### src/rtl/pos_receipt_reader.sv
// rtl/pos_receipt_reader.sv - POS cart read-out: walks a snapshot of the item counts and streams receipt records
module pos_receipt_reader #(
  parameter logic [15:0] SUMMARY_ID = 16'hFFFF
) (
  input  logic        clk,
  input  logic        rst_n,
  input  logic        start,
  input  logic [47:0] item_counts,
  output logic        busy,
  output logic        rec_valid,
  input  logic        rec_ready,
  output logic [15:0] rec_item_id,
  output logic [3:0]  rec_qty,
  output logic [15:0] rec_line_total,
  output logic        rec_last,
  output logic        done
);

  typedef enum logic [2:0] {IDLE, SCAN, EMIT, SUM, SUMEMIT} state_t;

  state_t      state, nextState;
  logic [47:0] snapCounts;
  logic [3:0]  idx;
  logic [15:0] grandTotal;
  logic [3:0]  typeCount;
  logic [3:0]  curCount;
  logic [15:0] curId;
  logic [9:0]  curPrice;
  logic [15:0] curTotal;
  logic        accept;
  logic        lastIdx;
  logic        busyNext, validNext, lastNext, doneNext;

  // Catalogue lookup for the item currently addressed by idx
  always_comb begin
    curCount = snapCounts[{idx, 2'b00} +: 4];
    curId    = 16'd0;
    curPrice = 10'd0;
    case (idx)
      4'd0:  begin curId = 16'd3124; curPrice = 10'd250; end
      4'd1:  begin curId = 16'd4132; curPrice = 10'd50;  end
      4'd2:  begin curId = 16'd4133; curPrice = 10'd75;  end
      4'd3:  begin curId = 16'd3121; curPrice = 10'd200; end
      4'd4:  begin curId = 16'd3133; curPrice = 10'd100; end
      4'd5:  begin curId = 16'd3214; curPrice = 10'd995; end
      4'd6:  begin curId = 16'd1111; curPrice = 10'd450; end
      4'd7:  begin curId = 16'd2222; curPrice = 10'd300; end
      4'd8:  begin curId = 16'd3333; curPrice = 10'd400; end
      4'd9:  begin curId = 16'd4444; curPrice = 10'd600; end
      4'd10: begin curId = 16'd1122; curPrice = 10'd500; end
      4'd11: begin curId = 16'd3344; curPrice = 10'd150; end
      default: ;
    endcase
    curTotal = {6'd0, curPrice} * {12'd0, curCount};
    accept   = rec_valid && rec_ready;
    lastIdx  = (idx == 4'd11);
  end

  always_ff @(posedge clk or negedge rst_n) begin
    if (!rst_n) state <= IDLE;
    else        state <= nextState;
  end

  always_comb begin
    nextState = state;
    case (state)
      IDLE:    if (start) nextState = SCAN;
      SCAN:    if (curCount != 4'd0) nextState = EMIT;
               else if (lastIdx)     nextState = SUM;
      EMIT:    if (accept) nextState = lastIdx ? SUM : SCAN;
      SUM:     nextState = SUMEMIT;
      SUMEMIT: if (accept) nextState = IDLE;
      default: nextState = IDLE;
    endcase
  end

  // Control outputs are registered from the upcoming state
  always_comb begin
    busyNext  = (nextState != IDLE);
    validNext = (nextState == EMIT) || (nextState == SUMEMIT);
    lastNext  = (nextState == SUMEMIT);
    doneNext  = (state == SUMEMIT) && accept;
  end

  always_ff @(posedge clk or negedge rst_n) begin
    if (!rst_n) begin
      snapCounts     <= '0;
      idx            <= '0;
      grandTotal     <= '0;
      typeCount      <= '0;
      rec_item_id    <= '0;
      rec_qty        <= '0;
      rec_line_total <= '0;
      busy           <= 1'b0;
      rec_valid      <= 1'b0;
      rec_last       <= 1'b0;
      done           <= 1'b0;
    end else begin
      case (state)
        IDLE: if (start) begin
          snapCounts <= item_counts;
          idx        <= '0;
          grandTotal <= '0;
          typeCount  <= '0;
        end
        SCAN: if (curCount != 4'd0) begin
          rec_item_id    <= curId;
          rec_qty        <= curCount;
          rec_line_total <= curTotal;
          grandTotal     <= grandTotal + curTotal;
          typeCount      <= typeCount + 4'd1;
        end else begin
          idx <= idx + 4'd1;
        end
        EMIT: if (accept) idx <= idx + 4'd1;
        SUM: begin
          rec_item_id    <= SUMMARY_ID;
          rec_qty        <= typeCount;
          rec_line_total <= grandTotal;
        end
        default: ;
      endcase
      busy      <= busyNext;
      rec_valid <= validNext;
      rec_last  <= lastNext;
      done      <= doneNext;
    end
  end

endmodule

### config.mk
export PLATFORM = ihp-sg13g2
export DESIGN_NAME = pos_receipt_reader
export DESIGN_NICKNAME = d
export VERILOG_FILES = /design/src/rtl/pos_receipt_reader.sv
export SDC_FILE = /design/constraint.sdc
export NUM_CORES = 1
export LEC_CHECK = 0
export BUFFER_PORTS_ARGS = -buffer_cell sg13g2_buf_4
export CAP_MARGIN = 20
export CORE_ASPECT_RATIO = 0.75
export CORE_UTILIZATION = 60
export CTS_CLUSTER_SIZE = 8
export DETAILED_ROUTE_END_ITERATION = 12
export PLACE_DENSITY = 0.83
export SETUP_SLACK_MARGIN = 0.15
export SLEW_MARGIN = 20
export SYNTH_ARGS = -nofsm -noshare
export SYNTH_HDL_FRONTEND = slang
export SYNTH_SLANG_ARGS = --single-unit
### constraint.sdc
create_clock -name clk -period 7.45 [get_ports clk]
set_clock_uncertainty 0.15 [all_clocks]
set_input_delay 1.8625 -clock clk [delete_from_list [all_inputs] [get_ports clk]]
set_output_delay 1.8625 -clock clk [all_outputs]
set_load 0.005 [all_outputs]
Word level (Yosys, flattened, before mapping) --
Index checks and enable logic that the tools add are counted.
Word-level totals: bits in registers 115
Operators by class: add/subtract/negate cells 3, multiply operators 1, equal/unequal tests 21, shift-type cells 1, multiplexer cells 24, reductions and logical operators 14
Operator list (number):
- $pmux 13 s12 | 1
- $pmux 10 s12 | 1
- $pmux 16 s2 | 3
- $mux 16 | 4
- $shiftx 48x7->4 | 1
- $mux 4 | 5
- $add 16x14->16 | 1
- $eq 4x3->1 const B | 4
- $eq 4x4->1 const B | 4
- $pmux 4 s2 | 2
- $mux 3 | 5
- $pmux 3 s5 | 1
- $mul 10x4->14 | 1
- $pmux 4 s3 | 1
- $eq 3x2->1 const B | 3
- $add 4x1->4 const B | 2
- $eq 4x2->1 const B | 2
- $ne 2x2->1 const B | 4
- $eq 3x3->1 const B | 2
- $reduce_bool 3->1 | 2
- $eq 4x1->1 const B | 1
- $logic_not 4->1 | 1
- $reduce_and 2->1 | 2
- $reduce_and 4->1 | 1
- other kinds (8) | 10

Logic depth before layout (Yosys ltp) --
Gate-level depths: netlist of the first run.
depth after elaboration 6, gate-level depth with buffers 27, mapped depth without buffers 19

Worst setup path before layout of the first run --
OpenSTA, ideal clock, no wires.
path kind reg-to-reg, start point reg idx[0], end point reg grandTotal[15], library setup time 0.122 ns, arrival 3.330 ns, setup slack 3.848 ns, cell stages (with the launch flop) 24, buffers on the path 4, path through dfrbpq_1 buf_8 buf_16 mux2_1 mux4_1 buf_4 a221oi_1 buf_4 nand2b_2 o21ai_1 a221oi_1 xor2_1 xnor2_1 xor2_1 nand4_1 a221oi_1 o21ai_1 a21o_1 a221oi_1 a221oi_1 nor3_1 a21oi_2 nor3_2 mux2_1
On the way: longest elaborated chain between the ends 6, elaborated cells between the ends (all ways) 21
Ends and longest elaborated chain:
- start, declared | RTL line 23 | logic [3:0] idx;
- start signal, assigned | RTL line 113 | idx <= idx + 4'd1;
- start signal, assigned | RTL line 115 | EMIT: if (accept) idx <= idx + 4'd1;
- branches (longest 6 deep; another with $add 16x14->16)
- end signal, assigned | RTL line 110 | grandTotal <= grandTotal + curTotal;
- end, declared | RTL line 24 | logic [15:0] grandTotal;
Parallel ways; which one is timed is not known. The select of a mux whose other input is x is not followed. A chain may end at the register's enable or synchronous reset.

Worst setup path in the final report of the first run --
Same ends and word-level chain as after synthesis.

==> run_summary.xml, run 1 <==
<?xml version="1.0" encoding="UTF-8"?>
<metrics>
  <group name="sta">
    <metric name="layout_worst_path_cycle_share" unit="%">59.9</metric>
    <metric name="worstMarginPinSlew" unit="ns">0.807</metric>
    <metric name="finalHoldViolations" unit="">0</metric>
    <metric name="rsz0062_at_grt" unit="">false</metric>
    <metric name="finalMaxSlewViolations" unit="">0</metric>
    <metric name="totalNegativeSetupSlack" unit="ns">0</metric>
    <metric name="fanout_violations" unit="">1</metric>
    <metric name="relSlewSlack" unit="%">67.8</metric>
    <metric name="setup_viol" unit="">0</metric>
    <metric name="final_period_minus_worst_setup_slack" unit="ns">4.47</metric>
    <metric name="fmax" unit="MHz">224</metric>
  </group>
  <group name="final_layout">
    <metric name="area_growth" unit="%">13.0</metric>
    <metric name="share_of_post_route_cells_with_drive_strength_above_1" unit="%">11.2</metric>
    <metric name="layout.cells.most_common_list" unit="">111 x sg13g2_dfrbpq_1, 95 x sg13g2_o21ai_1, 91 x sg13g2_buf_4</metric>
    <metric name="nNetsFinal" unit="">1087</metric>
    <metric name="final_common_cell" unit="">sg13g2_dfrbpq_1</metric>
    <metric name="n_antenna_cell" unit="">0</metric>
  </group>
  <group name="floorplanning">
    <metric name="die_wd" unit="um">212</metric>
    <metric name="boundaryPins" unit="">92</metric>
    <metric name="core" unit="um2">22700</metric>
    <metric name="fp.dieH" unit="um">168</metric>
    <metric name="initial_utilization" unit="%">62.2</metric>
    <metric name="fp.dieArea" unit="um2">35600</metric>
    <metric name="placementRows" unit="">34</metric>
    <metric name="tap_cells" unit="">0</metric>
  </group>
  <group name="grt">
    <metric name="largest_net_degree_at_the_start_of_global_routing" unit="">17</metric>
    <metric name="grt_pass1_wl" unit="um">47700</metric>
    <metric name="antenna_found_initial" unit="">0</metric>
    <metric name="global_route.usage.total" unit="%">11.2</metric>
    <metric name="grt_pass1_vias" unit="">7366</metric>
    <metric name="grt_overflow_total" unit="">0</metric>
  </group>
  <group name="clock_network">
    <metric name="clock_sink_count" unit="">111</metric>
    <metric name="h-tree-depth" unit="">4</metric>
    <metric name="longest_clk_path_bufs" unit="">2</metric>
    <metric name="ctsHoldBuffers" unit="">0</metric>
    <metric name="cts_made_buffers" unit="">17</metric>
    <metric name="cts-root-buf" unit="">sg13g2_buf_8</metric>
    <metric name="postCtsSetupRepairBufs" unit="">0</metric>
    <metric name="post_cts_resized" unit="">0</metric>
    <metric name="clock_pin_slew_worst_setup_and_hold_paths" unit="ns">0.03</metric>
    <metric name="clk-insertion-delay-late" unit="ns">0.30</metric>
    <metric name="tritoncts" unit="">done</metric>
  </group>
  <group name="detailed_routing">
    <metric name="routed-wl-metal3" unit="um">14000</metric>
    <metric name="wl_per_cell" unit="um">29.2</metric>
    <metric name="starting_drt_drc_count" unit="">550</metric>
    <metric name="post_drt_via_cell_ratio" unit="">7.05</metric>
    <metric name="ant_nets" unit="">0</metric>
    <metric name="detailed_routing_wirelength_on_metal2" unit="um">14700</metric>
    <metric name="dr_total_vias" unit="">7291</metric>
    <metric name="detail_route.first_pass.iterations" unit="">5</metric>
    <metric name="dr_wl_metal4" unit="um">1490</metric>
    <metric name="drc" unit="">0</metric>
    <metric name="finalWirelength" unit="um">30200</metric>
  </group>
  <group name="critical_path">
    <metric name="timing.critical_path.arrival" unit="ns">4.50</metric>
    <metric name="critPathKind" unit="">register to register</metric>
    <metric name="cp.required" unit="ns">7.48</metric>
    <metric name="worstSetupStartpointType" unit="">register</metric>
    <metric name="slack_of_the_worst_reg_to_reg_path" unit="ns">2.98</metric>
    <metric name="maximum_fanout_count_along_the_critical_path" unit="">8</metric>
    <metric name="critical_path_endpoint_category" unit="">register</metric>
  </group>
  <group name="synthesis">
    <metric name="synthesis.nets" unit="">992</metric>
    <metric name="post_synth_instance_area" unit="um2">14100</metric>
    <metric name="post_synthesis_cells" unit="">940</metric>
    <metric name="postSynth.topFlopCell" unit="">sg13g2_dfrbpq_1</metric>
    <metric name="yosysUniqueCellTypes" unit="">35</metric>
    <metric name="synth.ff_latch_count" unit="">111</metric>
    <metric name="synth-seq-area-share" unit="%">38.5</metric>
    <metric name="synthesis.yosys.warnings" unit="">1</metric>
    <metric name="syn-mean-instance-area" unit="um2">15.0</metric>
  </group>
  <group name="run_status">
    <metric name="outcome" unit="">finished, violations left</metric>
    <metric name="violations" unit="">max-fanout violations</metric>
  </group>
  <group name="place">
    <metric name="numPortBuffers" unit="">91</metric>
    <metric name="gp_congestion" unit="">0.521</metric>
    <metric name="detailed_placement_wirelength_estimate" unit="um">23400</metric>
  </group>
  <group name="job">
    <metric name="max_cap_violations" unit="">0</metric>
  </group>
  <group name="worst_hold_path">
    <metric name="worst_hold_path_type" unit="">register to register</metric>
  </group>
</metrics>
final timing paths:
check / startpoint / to / cells past startpoint
min in group asynchronous: rst_n / typeCount[1] / 1
hold reg to reg: rec_qty[0] / rec_qty[0] / 2
setup / recovery: idx[0] / grandTotal[15] / 21
setup reg to reg: idx[0] / grandTotal[15] / 21
max in group asynchronous: rst_n / snapCounts[3] / 6
hold / removal: rec_qty[0] / rec_qty[0] / 2
flip-flops by register name (all words and copies together), names as in the netlist:
register        flops
grandTotal         16
rec_last            1
idx                 4
busy                1
typeCount           4
rec_valid           1
rec_item_id        13
done                1
state               2
rec_qty             4
rec_line_total     16
snapCounts         48
layout make-up:
| class | count | area [um2] |
|---|---|---|
| multi-input combinational | 701 | 7690 |
| fill | 1042 | 6750 |
| sequential | 111 | 5440 |
| timing repair buffer | 160 | 1820 |
| clock buffer | 17 | 749 |
| inverter | 44 | 240 |
| clock inverter | 1 | 5.44 |
synth_stat cells (11+ instances only):
library cell	number	area share, %
sg13g2_buf_1	62	3.2
sg13g2_a221oi_1	21	2.2
sg13g2_nand2b_1	21	1.3
sg13g2_nand4_1	14	1.1
sg13g2_xnor2_1	37	3.8
sg13g2_buf_2	14	0.90
sg13g2_dfrbpq_1	111	39
sg13g2_mux2_1	74	9.5
sg13g2_a21o_1	24	2.2
sg13g2_a21oi_1	53	3.4
sg13g2_or2_1	11	0.71
sg13g2_nor2b_1	16	1.0
sg13g2_and2_1	21	1.3
sg13g2_nand3_1	26	1.7
sg13g2_inv_1	44	1.7
sg13g2_a22oi_1	55	4.2
sg13g2_nor3_1	21	1.3
sg13g2_o21ai_1	95	6.1
sg13g2_nor2_1	87	4.5
sg13g2_xor2_1	15	1.5
sg13g2_nand2_1	64	3.3
cells by family (layout without fill, tap and decap cells):
group | after synthesis | after routing | share of synthesized area (%)
flip-flops | 111 | 111 | 38.5
buffers and inverters | 128 | 222 | 6.96
XOR/XNOR | 52 | 52 | 5.35
AO/OA/AOI/OAI | 250 | 250 | 18.3
AND/OR/NAND/NOR | 320 | 320 | 20.0
multiplexers | 79 | 79 | 10.9
metrics by stage:
stage          setup WS (ns)  util [%]  cell area, um2  hold slack [ns]  cells
4_1_cts                 3.03      70.3           15900            0.144   1034
6_report                2.98      70.3           15900            0.140   1034
3_3_place_gp            3.22      66.9           15200            0.133   1016
5_1_grt                 2.58      70.3           15900            0.160   1034
2_1_floorplan           3.85         -           14100            0.120    940
3_5_place_dp            3.06      66.9           15200            0.131   1016
critical path, cell delays in order, from the launching register on:
cell and delay (ns):
sg13g2_dfrbpq_1 0.27, sg13g2_buf_1 0.26, sg13g2_mux2_1 0.22, sg13g2_mux4_1 0.23, sg13g2_a221oi_1 0.26, sg13g2_buf_1 0.28
sg13g2_nor2_1 0.12, sg13g2_xnor2_1 0.10, sg13g2_xor2_1 0.19, sg13g2_xnor2_1 0.14, sg13g2_and2_1 0.16, sg13g2_inv_1 0.05
sg13g2_a221oi_1 0.37, sg13g2_nand4_1 0.24, sg13g2_a22oi_1 0.19, sg13g2_xor2_1 0.36, sg13g2_nor3_1 0.12, sg13g2_or3_1 0.17
sg13g2_nor3_1 0.11, sg13g2_a21oi_2 0.08, sg13g2_nor3_2 0.10, sg13g2_mux2_1 0.18
routing by layer:
layer,share of wire (%),GRT usage (%),vias to the layer above
Metal4,4.9,0.423,10
Metal3,46,18.7,295
Metal2,49,26.7,3395
Metal5,0.24,0,-
Metal1,-,-,3591
Power of run 1 is not shown: default switching activity piles up to over one toggle a cycle in this logic, so the estimate is an artifact.
==> run 2: changes to the inputs <==
==> constraint.sdc (replaced) <==
create_clock -name clk -period 4.54 [get_ports clk]
set_clock_uncertainty 0.15 [all_clocks]
set_input_delay 1.135 -clock clk [delete_from_list [all_inputs] [get_ports clk]]
set_output_delay 1.135 -clock clk [all_outputs]
set_load 0.005 [all_outputs]
==> run_summary.xml, run 2 (synthesized netlist as in run 1, its figures left out) <==
<?xml version="1.0" encoding="UTF-8"?>
<metrics>
  <group name="grt">
    <metric name="largest_net_degree_at_the_start_of_global_routing" unit="">17</metric>
    <metric name="grt.metal3_usage" unit="%">19.0</metric>
    <metric name="global_route_metal2_usage" unit="%">27.0</metric>
    <metric name="grt_pass1_vias" unit="">7276</metric>
    <metric name="antenna_found_initial" unit="">0</metric>
    <metric name="global_route.usage.total" unit="%">11.3</metric>
    <metric name="busiest_layer_in_global_routing" unit="">Metal2</metric>
    <metric name="grt_pass1_wl" unit="um">48000</metric>
    <metric name="grt_overflow_total" unit="">0</metric>
    <metric name="grt_util_metal4" unit="%">0.137</metric>
  </group>
  <group name="place">
    <metric name="dp_worst_setup_slack" unit="ns">0.147</metric>
    <metric name="detailed_placement_wirelength_estimate" unit="um">23800</metric>
    <metric name="gp_congestion" unit="">0.528</metric>
    <metric name="numPortBuffers" unit="">91</metric>
  </group>
  <group name="final_layout">
    <metric name="fillCellCount" unit="">1004</metric>
    <metric name="largest_reg_flops" unit="">48</metric>
    <metric name="ff_latch_area" unit="um2">5440</metric>
    <metric name="share_of_post_route_cells_with_drive_strength_above_1" unit="%">13.0</metric>
    <metric name="area_growth" unit="%">16.1</metric>
    <metric name="layout.cells.most_common_list" unit="">111 x sg13g2_dfrbpq_1, 95 x sg13g2_o21ai_1, 95 x sg13g2_buf_1</metric>
    <metric name="nNetsFinal" unit="">1133</metric>
    <metric name="final_common_cell" unit="">sg13g2_dfrbpq_1</metric>
    <metric name="top_register" unit="">snapCounts</metric>
    <metric name="largestRegisters" unit="">snapCounts x48, grandTotal x16, rec_line_total x16</metric>
    <metric name="n_antenna_cell" unit="">0</metric>
    <metric name="multi_input_area" unit="um2">7720</metric>
  </group>
  <group name="sta">
    <metric name="setup_viol" unit="">0</metric>
    <metric name="fmax" unit="MHz">238</metric>
    <metric name="layout_worst_path_cycle_share" unit="%">92.4</metric>
    <metric name="final_period_minus_worst_setup_slack" unit="ns">4.20</metric>
    <metric name="worst_slack" unit="ns">0.345</metric>
    <metric name="finalMaxSlewViolations" unit="">0</metric>
    <metric name="worstMarginPinSlew" unit="ns">0.532</metric>
    <metric name="relSlewSlack" unit="%">78.8</metric>
    <metric name="rsz0062_at_grt" unit="">false</metric>
    <metric name="finalHoldViolations" unit="">0</metric>
    <metric name="fanout_violations" unit="">1</metric>
    <metric name="totalNegativeSetupSlack" unit="ns">0</metric>
  </group>
  <group name="critical_path">
    <metric name="critical_path_endpoint_category" unit="">register</metric>
    <metric name="slack_of_the_worst_reg_to_reg_path" unit="ns">0.34</metric>
    <metric name="worstSetupStartpointType" unit="">register</metric>
    <metric name="maximum_fanout_count_along_the_critical_path" unit="">7</metric>
    <metric name="reg2regPathDepth" unit="">24</metric>
    <metric name="worst_setup_path_endpoint" unit="">grandTotal[15]</metric>
    <metric name="cp.required" unit="ns">4.57</metric>
    <metric name="crit_startpoint" unit="">idx[2]</metric>
    <metric name="critPathKind" unit="">register to register</metric>
    <metric name="timing.critical_path.arrival" unit="ns">4.22</metric>
    <metric name="crit-reg2reg-launch" unit="">idx[2]</metric>
    <metric name="r2r_end" unit="">grandTotal[15]</metric>
  </group>
  <group name="clock_network">
    <metric name="tritoncts" unit="">done</metric>
    <metric name="clock_sink_count" unit="">111</metric>
    <metric name="clock_pin_slew_worst_setup_and_hold_paths" unit="ns">0.03</metric>
    <metric name="ctsHoldBuffers" unit="">0</metric>
    <metric name="h-tree-depth" unit="">4</metric>
    <metric name="longest_clk_path_bufs" unit="">2</metric>
    <metric name="cts-root-buf" unit="">sg13g2_buf_8</metric>
    <metric name="cts_made_buffers" unit="">17</metric>
    <metric name="clk-insertion-delay-late" unit="ns">0.29</metric>
  </group>
  <group name="worst_hold_path">
    <metric name="worst_hold_path_type" unit="">register to register</metric>
  </group>
  <group name="detailed_routing">
    <metric name="dr_total_vias" unit="">7395</metric>
    <metric name="starting_drt_drc_count" unit="">433</metric>
    <metric name="ant_nets" unit="">0</metric>
    <metric name="finalWirelength" unit="um">30900</metric>
    <metric name="wl_per_cell" unit="um">28.6</metric>
    <metric name="detail_route.first_pass.iterations" unit="">5</metric>
    <metric name="drc" unit="">0</metric>
    <metric name="post_drt_via_cell_ratio" unit="">6.85</metric>
  </group>
  <group name="floorplanning">
    <metric name="fp.dieArea" unit="um2">35600</metric>
    <metric name="tap_cells" unit="">0</metric>
    <metric name="core" unit="um2">22700</metric>
    <metric name="fp.dieH" unit="um">168</metric>
    <metric name="initial_utilization" unit="%">62.2</metric>
    <metric name="boundaryPins" unit="">92</metric>
    <metric name="placementRows" unit="">34</metric>
    <metric name="die_wd" unit="um">212</metric>
  </group>
  <group name="run_status">
    <metric name="violations" unit="">max-fanout violations</metric>
    <metric name="outcome" unit="">finished, violations left</metric>
  </group>
  <group name="job">
    <metric name="max_cap_violations" unit="">0</metric>
  </group>
</metrics>
run 2: cell types whose count changed in the layout (fill, tap and decap cells not counted), moves of 2 or more:
cell / delta
sg13g2_buf_8: +2
sg13g2_buf_1: +26
sg13g2_buf_2: +16
sg13g2_buf_4: +2
run 2: final cells by class:
type                            instances  share of cell area (%)
Clock buffer                           17                    4.57
Clock inverter                          1                  0.0332
Multi-Input combinational cell        701                    47.1
Timing Repair Buffer                  206                    13.6
Inverter                               44                    1.46
Sequential cell                       111                    33.2
run 2: critical path, cell delays in order (launching register included):
cell and delay (ns):
sg13g2_dfrbpq_1 0.25, sg13g2_buf_1 0.15, sg13g2_buf_2 0.14, sg13g2_nand2b_1 0.17, sg13g2_nor2_1 0.13, sg13g2_nor4_2 0.26
sg13g2_o21ai_1 0.18, sg13g2_a221oi_1 0.17, sg13g2_buf_2 0.13, sg13g2_a21oi_1 0.04, sg13g2_a22oi_1 0.18, sg13g2_xnor2_1 0.15
sg13g2_o21ai_1 0.24, sg13g2_nand4_1 0.17, sg13g2_buf_2 0.12, sg13g2_a221oi_1 0.20, sg13g2_o21ai_1 0.16, sg13g2_a21o_1 0.16
sg13g2_a221oi_1 0.16, sg13g2_buf_2 0.13, sg13g2_nand4_1 0.12, sg13g2_nand4_1 0.12, sg13g2_a21oi_2 0.11, sg13g2_nor3_2 0.10
sg13g2_mux2_1 0.18
run 2: timing repair:
action / in CTS / in global routing
resized for setup: 1 / 6
gates cloned: 0 / 0
setup buffers: 2 / 35
hold endpoints to repair: 0 / 0
setup endpoints to repair: 4 / 5
pin swaps: 1 / 28
run 2: worst min-delay path by stage:
stage / end / from / depth (start not counted)
3_5_place_dp: rec_item_id[12] / rec_item_id[12] / 2
6_report: rec_qty[0] / rec_qty[0] / 2
5_1_grt: rec_line_total[15] / grandTotal[15] / 2
3_3_place_gp: rec_qty[0] / rec_qty[0] / 2
2_1_floorplan: rec_qty[1] / rec_qty[1] / 2
4_1_cts: rec_qty[0] / rec_qty[0] / 2
run 2: through the flow:
step           instances  util [%]  cell area (um2)  hold slack (ns)
6_report            1080      72.2            16400            0.138
5_1_grt             1080      72.2            16400            0.153
4_1_cts             1045      70.7            16000            0.139
3_5_place_dp        1025      67.2            15300            0.129
3_3_place_gp        1025      67.2            15300            0.130
2_1_floorplan        940         -            14100            0.120
run 2: metal layers:
metal | vias to the layer above | wire, um
Metal5 | - | 80
Metal4 | 10 | 1480
Metal3 | 295 | 14100
Metal2 | 3410 | 15200
Metal1 | 3680 | -
Power of run 2 is left out for the same reason.
==> run 3: changes to the inputs <==
==> constraint.sdc (replaced) <==
create_clock -name clk -period 4.54 [get_ports clk]
set_clock_uncertainty 0.15 [all_clocks]
set_input_delay 0.908 -clock clk [delete_from_list [all_inputs] [get_ports clk]]
set_output_delay 0.908 -clock clk [all_outputs]
set_load 0.005 [all_outputs]
==> run_summary.xml, run 3 (synthesized netlist as in run 1, its figures left out) <==
<?xml version="1.0" encoding="UTF-8"?>
<metrics>
  <group name="grt">
    <metric name="global_route.usage.total" unit="%">11.1</metric>
    <metric name="grt_pass1_vias" unit="">7346</metric>
    <metric name="grt_pass1_wl" unit="um">47200</metric>
    <metric name="largest_net_degree_at_the_start_of_global_routing" unit="">17</metric>
    <metric name="grt_overflow_total" unit="">0</metric>
    <metric name="antenna_found_initial" unit="">0</metric>
  </group>
  <group name="detailed_routing">
    <metric name="post_drt_via_cell_ratio" unit="">6.95</metric>
    <metric name="drc" unit="">0</metric>
    <metric name="wl_per_cell" unit="um">28.2</metric>
    <metric name="dr_total_vias" unit="">7391</metric>
    <metric name="detail_route.first_pass.iterations" unit="">5</metric>
    <metric name="ant_nets" unit="">0</metric>
    <metric name="finalWirelength" unit="um">30000</metric>
    <metric name="starting_drt_drc_count" unit="">498</metric>
  </group>
  <group name="place">
    <metric name="detailed_placement_wirelength_estimate" unit="um">23300</metric>
    <metric name="numPortBuffers" unit="">91</metric>
    <metric name="gp_congestion" unit="">0.528</metric>
    <metric name="dp.cells" unit="">1024</metric>
  </group>
  <group name="clock_network">
    <metric name="clk-insertion-delay-late" unit="ns">0.30</metric>
    <metric name="ctsHoldBuffers" unit="">0</metric>
    <metric name="tritoncts" unit="">done</metric>
    <metric name="clock_pin_slew_worst_setup_and_hold_paths" unit="ns">0.03</metric>
    <metric name="clock_sink_count" unit="">111</metric>
    <metric name="cts_made_buffers" unit="">17</metric>
    <metric name="cts-root-buf" unit="">sg13g2_buf_8</metric>
    <metric name="longest_clk_path_bufs" unit="">2</metric>
    <metric name="h-tree-depth" unit="">4</metric>
  </group>
  <group name="critical_path">
    <metric name="maximum_fanout_count_along_the_critical_path" unit="">7</metric>
    <metric name="cp.required" unit="ns">4.57</metric>
    <metric name="r2r_end" unit="">grandTotal[15]</metric>
    <metric name="worstSetupStartpointType" unit="">register</metric>
    <metric name="critPathKind" unit="">register to register</metric>
    <metric name="crit-reg2reg-launch" unit="">idx[1]</metric>
    <metric name="timing.critical_path.arrival" unit="ns">4.24</metric>
    <metric name="slack_of_the_worst_reg_to_reg_path" unit="ns">0.33</metric>
    <metric name="reg2regPathDepth" unit="">22</metric>
    <metric name="critical_path_endpoint_category" unit="">register</metric>
  </group>
  <group name="floorplanning">
    <metric name="tap_cells" unit="">0</metric>
    <metric name="placementRows" unit="">34</metric>
    <metric name="fp.dieArea" unit="um2">35600</metric>
    <metric name="core" unit="um2">22700</metric>
    <metric name="boundaryPins" unit="">92</metric>
    <metric name="initial_utilization" unit="%">62.2</metric>
    <metric name="die_wd" unit="um">212</metric>
    <metric name="fp.dieH" unit="um">168</metric>
  </group>
  <group name="job">
    <metric name="max_cap_violations" unit="">0</metric>
  </group>
  <group name="sta">
    <metric name="rsz0062_at_grt" unit="">false</metric>
    <metric name="finalMaxSlewViolations" unit="">0</metric>
    <metric name="holdWs" unit="ns">0.141</metric>
    <metric name="layout_worst_path_cycle_share" unit="%">92.8</metric>
    <metric name="final_period_minus_worst_setup_slack" unit="ns">4.21</metric>
    <metric name="relSlewSlack" unit="%">72.3</metric>
    <metric name="fmax" unit="MHz">237</metric>
    <metric name="setup_viol" unit="">0</metric>
    <metric name="totalNegativeSetupSlack" unit="ns">0</metric>
    <metric name="finalHoldViolations" unit="">0</metric>
    <metric name="fanout_violations" unit="">1</metric>
    <metric name="worstMarginPinSlew" unit="ns">0.696</metric>
  </group>
  <group name="final_layout">
    <metric name="share_of_post_route_cells_with_drive_strength_above_1" unit="%">12.5</metric>
    <metric name="layout.cells.most_common_list" unit="">109 x sg13g2_dfrbpq_1, 95 x sg13g2_o21ai_1, 93 x sg13g2_buf_4</metric>
    <metric name="largest_reg_flops" unit="">48</metric>
    <metric name="n_antenna_cell" unit="">0</metric>
    <metric name="nNetsFinal" unit="">1117</metric>
    <metric name="layout.cells.non_filler" unit="">1064</metric>
    <metric name="fillCellCount" unit="">1008</metric>
    <metric name="final_common_cell" unit="">sg13g2_dfrbpq_1</metric>
    <metric name="area_growth" unit="%">15.0</metric>
    <metric name="top_register" unit="">snapCounts</metric>
    <metric name="largestRegisters" unit="">snapCounts x48, grandTotal x16, rec_line_total x16</metric>
  </group>
  <group name="run_status">
    <metric name="outcome" unit="">finished, violations left</metric>
    <metric name="violations" unit="">max-fanout violations</metric>
  </group>
  <group name="worst_hold_path">
    <metric name="min_to" unit="">rec_qty[0]</metric>
    <metric name="worstHoldStart" unit="">rec_qty[0]</metric>
    <metric name="worstHoldPathCells" unit="">2</metric>
    <metric name="worst_hold_path_type" unit="">register to register</metric>
  </group>
</metrics>
## run 3: cell count changes in the layout (fill, tap and decap cells not counted), moves of 2 or more
cell,delta
sg13g2_dfrbpq_2,+2
sg13g2_buf_1,-8
sg13g2_buf_2,-6
sg13g2_buf_8,-2
sg13g2_dfrbpq_1,-2
## run 3: cell type report
type | instances | area (um2) | share of cell area [%]
Sequential cell | 111 | 5440 | 33.5
Inverter | 44 | 240 | 1.48
Multi-Input combinational cell | 701 | 7720 | 47.6
Clock inverter | 1 | 5.44 | 0.0335
Clock buffer | 17 | 749 | 4.62
Timing Repair Buffer | 190 | 2070 | 12.8
## run 3: worst max-delay path, cell delays in order, from the launching register on
cell	delay, ns
sg13g2_dfrbpq_2	0.25
sg13g2_buf_2	0.17
sg13g2_mux4_1	0.28
sg13g2_a221oi_1	0.28
sg13g2_buf_2	0.19
sg13g2_nand2b_2	0.13
sg13g2_o21ai_1	0.10
sg13g2_a221oi_1	0.18
sg13g2_xor2_1	0.22
sg13g2_xnor2_1	0.18
sg13g2_xor2_1	0.22
sg13g2_nand4_1	0.23
sg13g2_a221oi_1	0.25
sg13g2_o21ai_1	0.16
sg13g2_buf_1	0.10
sg13g2_buf_1	0.06
sg13g2_a21oi_1	0.10
sg13g2_a21o_1	0.18
sg13g2_nand4_1	0.14
sg13g2_nand4_1	0.12
sg13g2_a21oi_2	0.11
sg13g2_nor3_2	0.10
sg13g2_mux2_1	0.18
## run 3: worst max-delay path by stage
stage	start	end	slack, ns	cells after the start
after global placement	idx[1]	grandTotal[15]	0.44	20
final	idx[1]	grandTotal[15]	0.33	22
after floorplan	idx[0]	grandTotal[15]	0.94	23
after CTS	idx[0]	grandTotal[15]	0.27	21
after detailed placement	idx[0]	grandTotal[15]	0.29	21
after global routing	idx[1]	grandTotal[15]	0.05	22
## run 3: what timing repair did
item	in CTS	in global routing
endpoints found under the hold margin	0	0
setup buffers	0	22
resized for setup	0	10
endpoints found under the setup margin	0	5
## run 3: routing by layer
layer / up-vias / GRT usage [%] / wire length [um]
Metal1: 3642 / - / -
Metal2: 3406 / 25.9 / 14400
Metal3: 322 / 19.1 / 14100
Metal4: 21 / 0.124 / 1480
Metal5: - / 0 / 108
## run 3: metrics by stage
step / area [um2] / worst slack [ns] / utilization [%]
finish: 16200 / 0.329 / 71.5
floorplan: 14100 / 0.938 / -
CTS: 16000 / 0.269 / 70.5
detailed placement: 15300 / 0.291 / 67.2
global route: 16200 / 0.0494 / 71.5
global placement: 15300 / 0.436 / 67.2
Power of run 3 is left out for the same reason.
